**src/rtl/icetap_readout_ctrl.sv**
```systemverilog
// Readout controller: walks the trace buffer read pointer over a captured window
// and streams each sample to the host with a valid/ready handshake.
module icetap_readout_ctrl #(
  parameter int NR_SIGNALS   = 16,
  parameter int RECORD_DEPTH = 256,
  parameter int RD_LATENCY   = 2,
  localparam int ADDR_BITS   = $clog2(RECORD_DEPTH)
) (
  input  logic                  scan_clk,
  input  logic                  scan_reset,
  input  logic                  start,
  input  logic [1:0]            capture_state,
  input  logic [ADDR_BITS-1:0]  start_addr,
  input  logic [ADDR_BITS-1:0]  stop_addr,
  output logic                  read_req_first,
  output logic                  read_req_next,
  input  logic [NR_SIGNALS-1:0] read_data,
  output logic                  out_valid,
  output logic [NR_SIGNALS-1:0] out_data,
  output logic                  out_last,
  input  logic                  out_ready,
  output logic                  busy,
  output logic                  done,
  output logic                  err
);

  localparam int WCNT_W = (RD_LATENCY > 1) ? $clog2(RD_LATENCY) : 1;
  localparam logic [WCNT_W-1:0]    WCNT_LOAD = WCNT_W'(RD_LATENCY - 1);
  localparam logic [WCNT_W-1:0]    WCNT_ONE  = 1;
  localparam logic [ADDR_BITS-1:0] SKIP_ONE  = 1;
  localparam logic [ADDR_BITS:0]   REM_ONE   = 1;

  typedef enum logic [1:0] {
    ST_IDLE,
    ST_SKIP,
    ST_WAIT,
    ST_PRESENT
  } state_e;

  state_e                  state_q, state_d;
  logic [ADDR_BITS-1:0]    skip_q, skip_d;
  logic [ADDR_BITS:0]      rem_q, rem_d;
  logic [WCNT_W-1:0]       wcnt_q, wcnt_d;
  logic [NR_SIGNALS-1:0]   data_q, data_d;
  logic                    done_q, done_d;
  logic                    req_first, req_next, start_rej;

  // Window length in words; the subtraction wraps naturally at the buffer size.
  function automatic logic [ADDR_BITS:0] window_len(input logic [ADDR_BITS-1:0] first,
                                                    input logic [ADDR_BITS-1:0] last);
    logic [ADDR_BITS-1:0] span;
    span = last - first;
    return {1'b0, span} + REM_ONE;
  endfunction

  always_comb begin
    state_d   = state_q;
    skip_d    = skip_q;
    rem_d     = rem_q;
    wcnt_d    = wcnt_q;
    data_d    = data_q;
    done_d    = 1'b0;
    req_first = 1'b0;
    req_next  = 1'b0;
    start_rej = 1'b0;
    case (state_q)
      ST_IDLE: begin
        if (start) begin
          if (capture_state == 2'd0) begin
            rem_d     = window_len(start_addr, stop_addr);
            skip_d    = start_addr;
            req_first = 1'b1;
            state_d   = ST_SKIP;
          end else begin
            start_rej = 1'b1;
          end
        end
      end
      ST_SKIP: begin
        if (skip_q != '0) begin
          req_next = 1'b1;
          skip_d   = skip_q - SKIP_ONE;
        end else begin
          wcnt_d  = WCNT_LOAD;
          state_d = ST_WAIT;
        end
      end
      // Buffer read latency stage: data is captured on the edge ending the last wait cycle
      ST_WAIT: begin
        if (wcnt_q == '0) begin
          data_d  = read_data;
          state_d = ST_PRESENT;
        end else begin
          wcnt_d = wcnt_q - WCNT_ONE;
        end
      end
      ST_PRESENT: begin
        if (out_ready) begin
          if (rem_q == REM_ONE) begin
            done_d  = 1'b1;
            state_d = ST_IDLE;
          end else begin
            req_next = 1'b1;
            rem_d    = rem_q - REM_ONE;
            wcnt_d   = WCNT_LOAD;
            state_d  = ST_WAIT;
          end
        end
      end
      default: state_d = ST_IDLE;
    endcase
  end

  always_ff @(posedge scan_clk) begin
    if (scan_reset) begin
      state_q <= ST_IDLE;
      skip_q  <= '0;
      rem_q   <= '0;
      wcnt_q  <= '0;
      data_q  <= '0;
      done_q  <= 1'b0;
    end else begin
      state_q <= state_d;
      skip_q  <= skip_d;
      rem_q   <= rem_d;
      wcnt_q  <= wcnt_d;
      data_q  <= data_d;
      done_q  <= done_d;
    end
  end

  // Mealy pulses are masked so that a start held during reset cannot leak through.
  assign read_req_first = req_first & ~scan_reset;
  assign read_req_next  = req_next  & ~scan_reset;
  assign err            = start_rej & ~scan_reset;
  assign out_valid      = (state_q == ST_PRESENT);
  assign out_last       = (state_q == ST_PRESENT) && (rem_q == REM_ONE);
  assign out_data       = data_q;
  assign busy           = (state_q != ST_IDLE);
  assign done           = done_q;

endmodule
```
**config.mk**
```make
export PLATFORM = asap7
export DESIGN_NAME = icetap_readout_ctrl
export DESIGN_NICKNAME = d
export VERILOG_FILES = /design/src/rtl/icetap_readout_ctrl.sv
export SDC_FILE = /design/constraint.sdc
export NUM_CORES = 1
export LEC_CHECK = 0
export BUFFER_PORTS_ARGS = -buffer_cell BUFx2_ASAP7_75t_R
export CAP_MARGIN = 10
export CORE_MARGIN = 2
export CORE_UTILIZATION = 25
export CORNER = WC
export DETAILED_ROUTE_END_ITERATION = 6
export PLACE_DENSITY = 0.52
export SKIP_LAST_GASP = 1
export SYNTH_ARGS = -nofsm -noshare
export SYNTH_HDL_FRONTEND = slang
export SYNTH_SLANG_ARGS = --single-unit
export TNS_END_PERCENT = 20
```
**constraint.sdc**
```tcl
# times in ps, capacitances in fF
create_clock -name scan_clk -period 690 [get_ports scan_clk]
set_input_delay 69 -clock scan_clk [delete_from_list [all_inputs] [get_ports scan_clk]]
set_output_delay 69 -clock scan_clk [all_outputs]
set_load 1 [all_outputs]
```
==> results of run 1 <==
[power breakdown]
part           leakage (nW)  switching, W   total, W  internal, W
clock                  12.1     0.0000170  0.0000309    0.0000139
sequential             97.7    0.00000917  0.0000773    0.0000680
combinational           417     0.0000486  0.0000992    0.0000501
total                   527     0.0000748   0.000207     0.000132
[sequential cells by signal, indices dropped and copies added (netlist names)]
register,count
skip_q,8
wcnt_q,1
done,1
out_data,16
state_q,2
rem_q,9
[logic make-up (layout without fill, tap and decap cells)]
group                      count (synthesis)  in the layout  synth area share
AOI/OAI and AO/OA                        105            105             0.307
xor gates and xnor gates                  12             12            0.0490
adders and majority gates                  3              3            0.0115
buffers and inverters                     78            115             0.118
DFF                                       37             37             0.267
and+or+nand+nor                          108            108             0.248
[placed cells by master, fill, tap and decap left out, types with 5 or more instances in the layout]
cell type and n:
OAI21x1 7, AOI21x1 12, INVx1 41, OA21x2 11, DFFHQNx1 37, AND3x1 23, OR3x1 12, AO21x1 28
NAND2x1 33, XNOR2x2 7, AOI221x1 5, OR2x2 7, AND2x2 17, OA211x2 23, BUFx2 64, BUFx4 5
[how the worst max path moves through the flow]
stage                       start  endpoint  slack, ps  cells past startpoint
floorplan            stop_addr[0]  rem_q[8]        177                     11
global placement    start_addr[0]  rem_q[5]        155                     10
detailed placement  start_addr[0]  rem_q[5]        151                     10
CTS                    state_q[0]  out_last         95                      4
global route           state_q[0]  out_last         75                      4
finish                 state_q[0]  out_last         99                      4
[cell usage after synthesis (all sizes together), types with 2 or more instances]
| cell | instances | area share |
|---|---|---|
| AO32 | 4 | 0.012 |
| AOI22 | 3 | 0.011 |
| AOI221 | 5 | 0.025 |
| AND3 | 24 | 0.052 |
| NOR2 | 5 | 0.012 |
| OAI21 | 7 | 0.020 |
| AO21 | 29 | 0.063 |
| AO22 | 2 | 0.0065 |
| NAND2 | 34 | 0.075 |
| XOR2 | 2 | 0.0083 |
| BUF | 34 | 0.069 |
| OA21 | 11 | 0.028 |
| AOI211 | 3 | 0.013 |
| AND4 | 4 | 0.010 |
| INV | 44 | 0.049 |
| AND2 | 17 | 0.037 |
| OR2 | 7 | 0.015 |
| AND5 | 2 | 0.010 |
| AOI21 | 12 | 0.035 |
| OR3 | 12 | 0.026 |
| MAJ | 2 | 0.0065 |
| OA211 | 23 | 0.066 |
| DFFHQN | 37 | 0.27 |
| AO221 | 2 | 0.0076 |
| XNOR2 | 10 | 0.041 |
[cell type report]
| class | count | area, um^2 |
|---|---|---|
| clock inverter | 1 | 0.0729 |
| tap | 92 | 2.68 |
| multi-input combinational | 228 | 24.9 |
| clock buffer | 7 | 0.700 |
| fill | 724 | 111 |
| inverter | 44 | 1.98 |
| sequential | 37 | 10.8 |
| timing repair buffer | 63 | 4.59 |
[per-stage QoR]
stage / cell area, um^2 / hold WS [ps] / instances / utilization
floorplan: 40.5 / 71.9 / 343 / -
global placement: 45.0 / 96.5 / 464 / 0.286
detailed placement: 45.0 / 97.7 / 464 / 0.286
CTS: 45.7 / 9.83 / 472 / 0.291
global route: 45.7 / 7.43 / 472 / 0.291
finish: 45.7 / 12.6 / 472 / 0.291
[routing by layer]
layer,vias to the layer above,global-route usage,share of wire,routed length (um)
M6,0,0,0,0
M4,23,0.0171,0.090,82
M3,146,0.0672,0.41,373
M7,-,0,0,0
M1,1231,-,-,-
M5,0,0.00675,0.022,20
M2,1606,0.0965,0.47,430
==> metrics, run 1 <==
status complete, no violations; Hold WC Path Type primary input to register; worst-path cell chain OR2x2, INVx1, AND3x1, BUFx2; slowest stage cell, crit path DFFHQNx1; clock slew at reported path FFs 35 ps; Hold EP done; pre-CTS setup slack between 150 and 200 ps; Port Buffers 60; flops & latches, synth 37; terminus of the critical flop-to-flop path rem_q[8]; # DRC 0; Boundary Pins 61; Total GRT Usage 0.0385; register-to-register setup slack roughly 160 ps; R2R cell count 7; Setup-failing EPs final 0; WS Path Type register to output pin; CTS H-tree lvls 2; DIE HEIGHT between 15 and 20 um; CTS Buffer Depth 2; Final nets roughly 420; max incr delay on CP 131 ps; first-pass GRT wire length approximately 1400 um; Setup Fix Bufs, Post-CTS 0; Net Count, Synth approximately 380; average cell area after synthesis 0.118 um^2; Hold Violations, Final 0; CP bufs+invs 2; P&R area growth vs syn 13.0%; fraction of registers with async set/reset 0; n_diodes 0; max-cap viol count 0; Crit. End Element output pin; Max Clk Rate ~1700 MHz; fin crit period between 500 and 600 ps; DR iter-0 viols 42; Slew Limit Headroom 0.347; drt wl/cell a little under 2 um; PD cells 4530 nW/um^2; Mapped Cells approximately 340; Routed Antenna Nets 0; critical path launch point type register; share of layout cells above drive strength 1 0.397; crit-path max FO 14; DR pass1 iterations 4; clk root buf BUFx4; pin count of the biggest net entering global routing 33; Final GP Congestion 0.543; Final Worst Setup Slack slightly below 100 ps; Worst-Skew Late Latency between 80 and 90 ps; Slew Viols, Final 0; # hold bufs at CTS 0; post-DR vias/cell 6.37; post-DP HPWL about 720 um; site row count 46; vias in the first global route around 2.7k; TritonCTS clock tree done; die width between 15 and 20 um; Synth Warn # 1; total core area between 150 and 200 um^2; Hold Crit Start out_ready; Final Skew 6.46 ps; Pwr Total roughly 0.00021 W; die area 280 um^2; Synth cell types 47; Sink Count 37; post-CTS resize count 0; CTS buffer count 5; TNS Setup 0 ps; worst reg2reg path startpoint state_q[0]; Post-Route WL 907 um; period utilisation layout 0.857; maximum vdd drop about 1.1 mV; Worst-Margin Slew approximately 210 ps; leak pwr about 530 nW; RSZ-0062 raised after global routing false; delay-heaviest family, CP simple AND/OR/NAND/NOR gates; GRT overflow 0; Post-Synthesis Cell Area 40.5 um^2; routed via count about 3k; initial core utilization 0.258; CP arrival about 520 ps; Worst Path Required about 620 ps; Hold Path Cell Cnt 2; Synth Flop Type DFFHQNx1; sequential-to-total area share from yosys stat 0.267
Power figures use the tool's default switching activity.
==> run 2, diff against run 1 <==
CTS_CLUSTER_SIZE = 14   (was default)
PLACE_DENSITY = 0.46   (was 0.52)
==> metrics, run 2 (synthesis gave the netlist of run 1 again) <==
Sink Count 37 (unchanged); sw frac 0.355 (was 0.361); share of layout cells above drive strength 1 0.397 (unchanged); total core area 157 um^2 (unchanged); post-DR vias/cell 6.38 (was 6.37); CTS H-tree lvls 2 (unchanged); site row count 46 (unchanged); # hold bufs at CTS 0 (unchanged); # DRC 0 (unchanged); Hold Violations, Final 0 (unchanged); Slew Limit Headroom 0.333 (was 0.347); net switching power 0.0000779 W (was 0.0000748 W); clock slew at reported path FFs 40 ps (was 35 ps); WS Path Type register to output pin (unchanged); pin count of the biggest net entering global routing 33 (unchanged); leak pwr 537 nW (was 527 nW); TritonCTS clock tree done (unchanged); Hold Crit Start out_ready (unchanged); Setup Fix Bufs, Post-CTS 0 (unchanged); Routed Antenna Nets 0 (unchanged); max reg flops 16 (unchanged); Final GP Congestion 0.523 (was 0.543); CTS Buffer Depth 2 (unchanged); drt wl/cell 1.98 um (was 1.92 um); Seq pwr share 0.354 (was 0.373); hold slack 9.02 ps (was 12.6 ps); worst-path cell chain INVx1, NAND2x1, AO21x2, AOI21x1, BUFx2 (was OR2x2, INVx1, AND3x1, BUFx2); CTS buffer count 5 (unchanged); max incr delay on CP 136 ps (was 131 ps); Clock Power Share 0.195 (was 0.149); crit-path max FO 12 (was 14); Port Buffers 60 (unchanged); Worst Path Required 621 ps (about the same); fin crit period 566 ps (was 591 ps); n_diodes 0 (unchanged); fin util 0.294 (was 0.291); commonest non-fill, non-tap cell in the layout BUFx2 (unchanged); critical path launch point type register (unchanged); period utilisation layout 0.821 (was 0.857); maximum vdd drop 0.977 mV (was 1.11 mV); combinational power share 0.451 (was 0.478); first-pass GRT wire length 1470 um (was 1410 um); GRT overflow 0 (unchanged); worst reg2reg path startpoint state_q[1] (was state_q[0]); Worst-Margin Slew 213 ps (was 209 ps); CP arrival 497 ps (was 522 ps); delay-heaviest family, CP flip-flops (was simple AND/OR/NAND/NOR gates); status complete, no violations (unchanged); Boundary Pins 61 (unchanged); commonest cells after routing, fill and taps aside BUFx2 (63), INVx1 (41), DFFHQNx1 (37) (was BUFx2 (64), INVx1 (41), DFFHQNx1 (37)); die width 16.7 um (unchanged); post-DP HPWL 734 um (was 723 um); Worst-Skew Late Latency 84 ps (was 81 ps); FF+latch area 10.8 um^2 (unchanged); RSZ-0062 raised after global routing false (unchanged); clk root buf BUFx4 (unchanged); routed via count 3,011 (was 3,006); vias in the first global route 2,790 (was 2,729); DR iter-0 viols 71 (was 42); PD cells 4760 nW/um^2 (was 4530 nW/um^2); Crit. End Element output pin (unchanged); Total GRT Usage 0.0408 (was 0.0385); Final Skew 4.93 ps (was 6.46 ps); Slew Viols, Final 0 (unchanged); post-CTS resize count 0 (unchanged); Post-Route WL 936 um (was 907 um); Setup-failing EPs final 0 (unchanged); initial core utilization 0.258 (unchanged); max-cap viol count 0 (unchanged); Final nets 418 (unchanged); DR pass1 iterations 3 (was 4); slowest stage cell, crit path DFFHQNx1 (unchanged); Pwr Total 0.000219 W (was 0.000207 W); DIE HEIGHT 16.7 um (unchanged); Layout fillers 767 (was 724); Cell Int Power 0.000141 W (was 0.000132 W); CP Launch Point state_q[0] (unchanged); P&R area growth vs syn 13.8% (was 13.0%); CP bufs+invs 2 (unchanged); TNS Setup 0 ps (unchanged); Max Clk Rate 1770 MHz (was 1690 MHz); die area 280 um^2 (unchanged); Hold WC Path Type primary input to register (unchanged); area of the multi-input gates 24.9 um^2 (unchanged)
run 2: cell count changes in the layout (fill, tap and decap cells not counted):
cell    change
INVx5       +1
BUFx24      +1
BUFx2       -1
BUFx4f      -1
run 2: path summary, 6_finish.rpt:
kind	depth (start not counted)	slack, ps	endpoint
max	5	124	read_req_next
min reg2reg	2	97	skip_q[6]
max reg2reg	6	180	rem_q[5]
min	2	9	done
run 2: layer usage:
metal	GRT usage	wire length, um
M2	0.105	468
M3	0.0655	369
M4	0.0135	64
M5	0.0164	33
M6	0	0
M7	0	0
run 2: worst reg2reg max path: stages, from the launching register on:
cell and delay, ps:
DFFHQNx1 137, OR2x2 89, OA21x2 51, NOR2x1 78
AO22x1 65, OA31x2 41, OA21x2 30
run 2: power by group through the flow:
stage | Sequential, W | Combinational [W] | Clock, W
4_1_cts | 0.0000778 | 0.0000995 | 0.0000442
2_1_floorplan | 0.0000772 | 0.0000907 | 0
3_5_place_dp | 0.0000800 | 0.0000989 | 0
3_3_place_gp | 0.0000801 | 0.0000988 | 0
6_report | 0.0000777 | 0.0000988 | 0.0000427
5_1_grt | 0.0000787 | 0.000105 | 0.0000456
run 2: layout make-up:
| class | instances | area share |
|---|---|---|
| clock inverters | 2 | 0.00380 |
| clock buffers | 6 | 0.0206 |
| repair buffers | 63 | 0.0997 |
| multi-input cells | 228 | 0.541 |
| well taps | 92 | 0.0582 |
| inverters | 44 | 0.0430 |
| flip-flops and latches | 37 | 0.234 |
run 2: metrics by stage:
stage	cells	cell area [um^2]	worst slack [ps]
detailed placement	464	45.0	149
finish	472	46.1	124
global placement	464	45.0	154
global route	472	46.1	89.3
CTS	472	46.1	115
floorplan	343	40.5	177
==> run 3, diff against run 2 <==
ABC_AREA = 1   (was default)
PLACE_DENSITY = 0.48   (was 0.46)
clock period = 485 ps   (was 690 ps; I/O delays follow)
==> metrics, run 3 <==
Cell Int Power 0.000310 W (was 0.000141 W); Hold WC Path Type primary input to register (unchanged); Final Worst Setup Slack -4.17 ps (was 124 ps); Slew Viols, Final 0 (unchanged); die area 280 um^2 (about the same); clock slew at reported path FFs 36 ps (was 40 ps); R2R cell count 13 (was 6); maximum vdd drop 2.48 mV (was 0.977 mV); combinational power share 0.604 (was 0.451); vias in the first global route 2,910 (was 2,790); Routed Antenna Nets 0 (unchanged); Total GRT Usage 0.0404 (was 0.0408); net switching power 0.000193 W (was 0.0000779 W); n_diodes 0 (unchanged); Net Count, Synth 392 (was 382); Worst-Margin Slew 228 ps (was 213 ps); critical path launch point type register (unchanged); CP arrival 441 ps (was 497 ps); pin count of the biggest net entering global routing 22 (was 33); terminus of the critical flop-to-flop path skip_q[7] (was rem_q[5]); Final GP Congestion 0.536 (was 0.523); pre-CTS setup slack -25.6 ps (was 149 ps); max-cap viol count 0 (unchanged); CTS buffer count 5 (unchanged); Worst-Skew Late Latency 85 ps (was 84 ps); share of layout cells above drive strength 1 0.427 (was 0.397); routed via count 3,037 (was 3,011); violated checks setup timing; delay-heaviest family, CP simple AND/OR/NAND/NOR gates (was flip-flops); post-DR vias/cell 5.89 (was 6.38); initial core utilization 0.258 (about the same); Setup-failing EPs final 1 (was 0); slowest stage cell, crit path DFFHQNx1 (unchanged); Seq pwr share 0.277 (was 0.354); top cells by count, synth INVx1 (50), DFFHQNx1 (37), AO21x1 (29), BUFx2 (29), AOI21x1 (26) (was INVx1 (41), DFFHQNx1 (37), NAND2x1 (33)); cell taking the most area after synthesis DFFHQNx1 (unchanged); WS Path Type register to output pin (unchanged); # DRC 0 (unchanged); Crit. End Element output pin (unchanged); Synth Flop Type DFFHQNx1 (unchanged); worst-path cell chain NAND2x2, NOR2x2, AND3x4, NAND2x2, NOR2x1, NAND2x1, NAND2x1, INVx1, OA21x2, BUFx3 (was INVx1, NAND2x1, AO21x2, AOI21x1, BUFx2); die width 16.7 um (about the same); Max Clk Rate 2040 MHz; commonest non-fill, non-tap cell in the layout BUFx2 (unchanged); crit-path max FO 2 (was 12); flops & latches, synth 37 (unchanged); Final Skew 6.70 ps (was 4.93 ps); Port Buffers 60 (unchanged); GRT overflow 0 (unchanged); Slew Limit Headroom 0.286 (was 0.333); Worst Path Required 437 ps (was 621 ps); period utilisation layout 1.01; CP Launch Point skip_q[1] (was state_q[0]); leak pwr 566 nW (was 537 nW); TritonCTS clock tree done (unchanged); Synth cell types 35 (was 47); Sink Count 37 (unchanged); RSZ-0062 raised after global routing true (was false); crit path to read_req_next (unchanged); dominant cells by area after synthesis DFFHQNx1 (27%), AOI21x1 (7.5%), AO21x1 (6.3%) (was DFFHQNx1 (27%), NAND2x1 (7.1%), OA211x2 (6.6%)); TNS Setup -4.17 ps (was 0 ps); max incr delay on CP 100 ps (was 136 ps); sw frac 0.383 (was 0.355); P&R area growth vs syn 21.4% (was 13.8%); CP Depth 10 (was 5); commonest cells after routing, fill and taps aside BUFx2 (93), INVx1 (49), DFFHQNx1 (37) (was BUFx2 (63), INVx1 (41), DFFHQNx1 (37)); Post-Synthesis Cell Area 40.5 um^2 (about the same); post-synth top area share 0.266 (was 0.267); fin util 0.313 (was 0.294); DIE HEIGHT 16.7 um (about the same); Mapped Cells 353 (was 343); Post-Route WL 909 um (was 936 um); Hold Violations, Final 0 (unchanged); DR pass1 iterations 4 (was 3); fraction of registers with async set/reset 0 (unchanged); fin crit period a little under 500 ps; CP bufs+invs 2 (unchanged); Boundary Pins 61 (unchanged); drt wl/cell 1.76 um (was 1.98 um); site row count 46 (unchanged); Clock Power Share 0.119 (was 0.195); DR iter-0 viols 47 (was 71); Synth Warn # 1 (unchanged); total core area 157 um^2 (unchanged); status finished with violations (was complete, no violations); first-pass GRT wire length 1470 um (about the same); PD cells 10,200 nW/um^2 (was 4760 nW/um^2); post-DP HPWL 735 um (was 734 um); worst reg2reg path startpoint skip_q[1] (was state_q[1]); Final nets 462 (was 418); register-to-register setup slack 25 ps (was 180 ps); CTS Buffer Depth 2 (unchanged); sequential-to-total area share from yosys stat 0.266 (was 0.267); max reg flops 16 (unchanged); clk root buf BUFx4 (unchanged); average cell area after synthesis 0.115 um^2 (was 0.118 um^2); CTS H-tree lvls 2 (unchanged); top-count cell post-synth INVx1 (unchanged)
## run 3: through the flow
step	std cells	cell area, um^2	power, W	hold WS (ps)
after floorplan	353	40.6	0.000382	52.4
after global placement	495	46.9	0.000419	83.4
after detailed placement	495	46.9	0.000419	84.1
after CTS	511	48.8	0.000500	15.0
after global routing	516	49.2	0.000527	13.7
final	516	49.2	0.000503	19.7
## run 3: kinds of logic (layout without fill, tap and decap cells)
group / count (synthesis) / after routing / synth area share
flip-flops: 37 / 37 / 0.266
buffers and inverters: 87 / 158 / 0.121
AO/OA/AOI/OAI: 100 / 100 / 0.264
adder cells (fa/ha/maj): 2 / 2 / 0.00828
XOR/XNOR: 22 / 22 / 0.0882
AND/OR/NAND/NOR: 105 / 105 / 0.252
## run 3: power groups by stage
stage	clock, W	combinational, W	sequential [W]
6_report	0.0000599	0.000303	0.000139
4_1_cts	0.0000614	0.000299	0.000140
3_5_place_dp	0	0.000277	0.000142
2_1_floorplan	0	0.000240	0.000143
5_1_grt	0.0000639	0.000322	0.000141
3_3_place_gp	0	0.000276	0.000143
## run 3: routing by layer
metal / global-route usage / wire length [um] / part of all wire
M2: 0.0981 / 416 / 0.46
M3: 0.0696 / 379 / 0.42
M4: 0.0186 / 87 / 0.096
M5: 0.0113 / 26 / 0.029
M6: 0 / 0 / 0
M7: 0 / 0 / 0
## run 3: final cells by class
class,count,area (um^2)
sequential,37,10.8
inverter,56,2.71
clock inverter,2,0.175
timing repair buffer,94,6.87
multi-input combinational,229,25.0
tap,92,2.68
fill,747,108
clock buffer,6,0.948
## run 3: worst register-to-register path: stages, from the launching register on
cell,delay (ps)
DFFHQNx1,98
NAND2x2,25
NOR2x2,19
AND3x4,41
NAND2x2,15
NOR2x1,23
NAND2x1,18
NAND2x1,21
BUFx2,32
BUFx2,27
AND2x4,39
INVx4,26
AO21x1,39
AOI21x1,18
## run 3: worst min path at each step
stage | startpoint | endpoint | slack, ps | cells after the start
after floorplan | out_ready | done | 52 | 1
after global placement | wcnt_q | wcnt_q | 83 | 1
after detailed placement | out_ready | done | 84 | 2
after CTS | out_ready | done | 15 | 3
after global routing | out_ready | done | 14 | 3
final | out_ready | done | 20 | 3
## run 3: timing repair
item | in CTS | in global routing
pin swaps | 4 | 3
setup buffers | 7 | 5
gates resized for setup | 4 | 0
endpoints found under the hold margin | 1 | 0
endpoints found under the setup margin | 1 | 1
hold buffers | 1 | 0
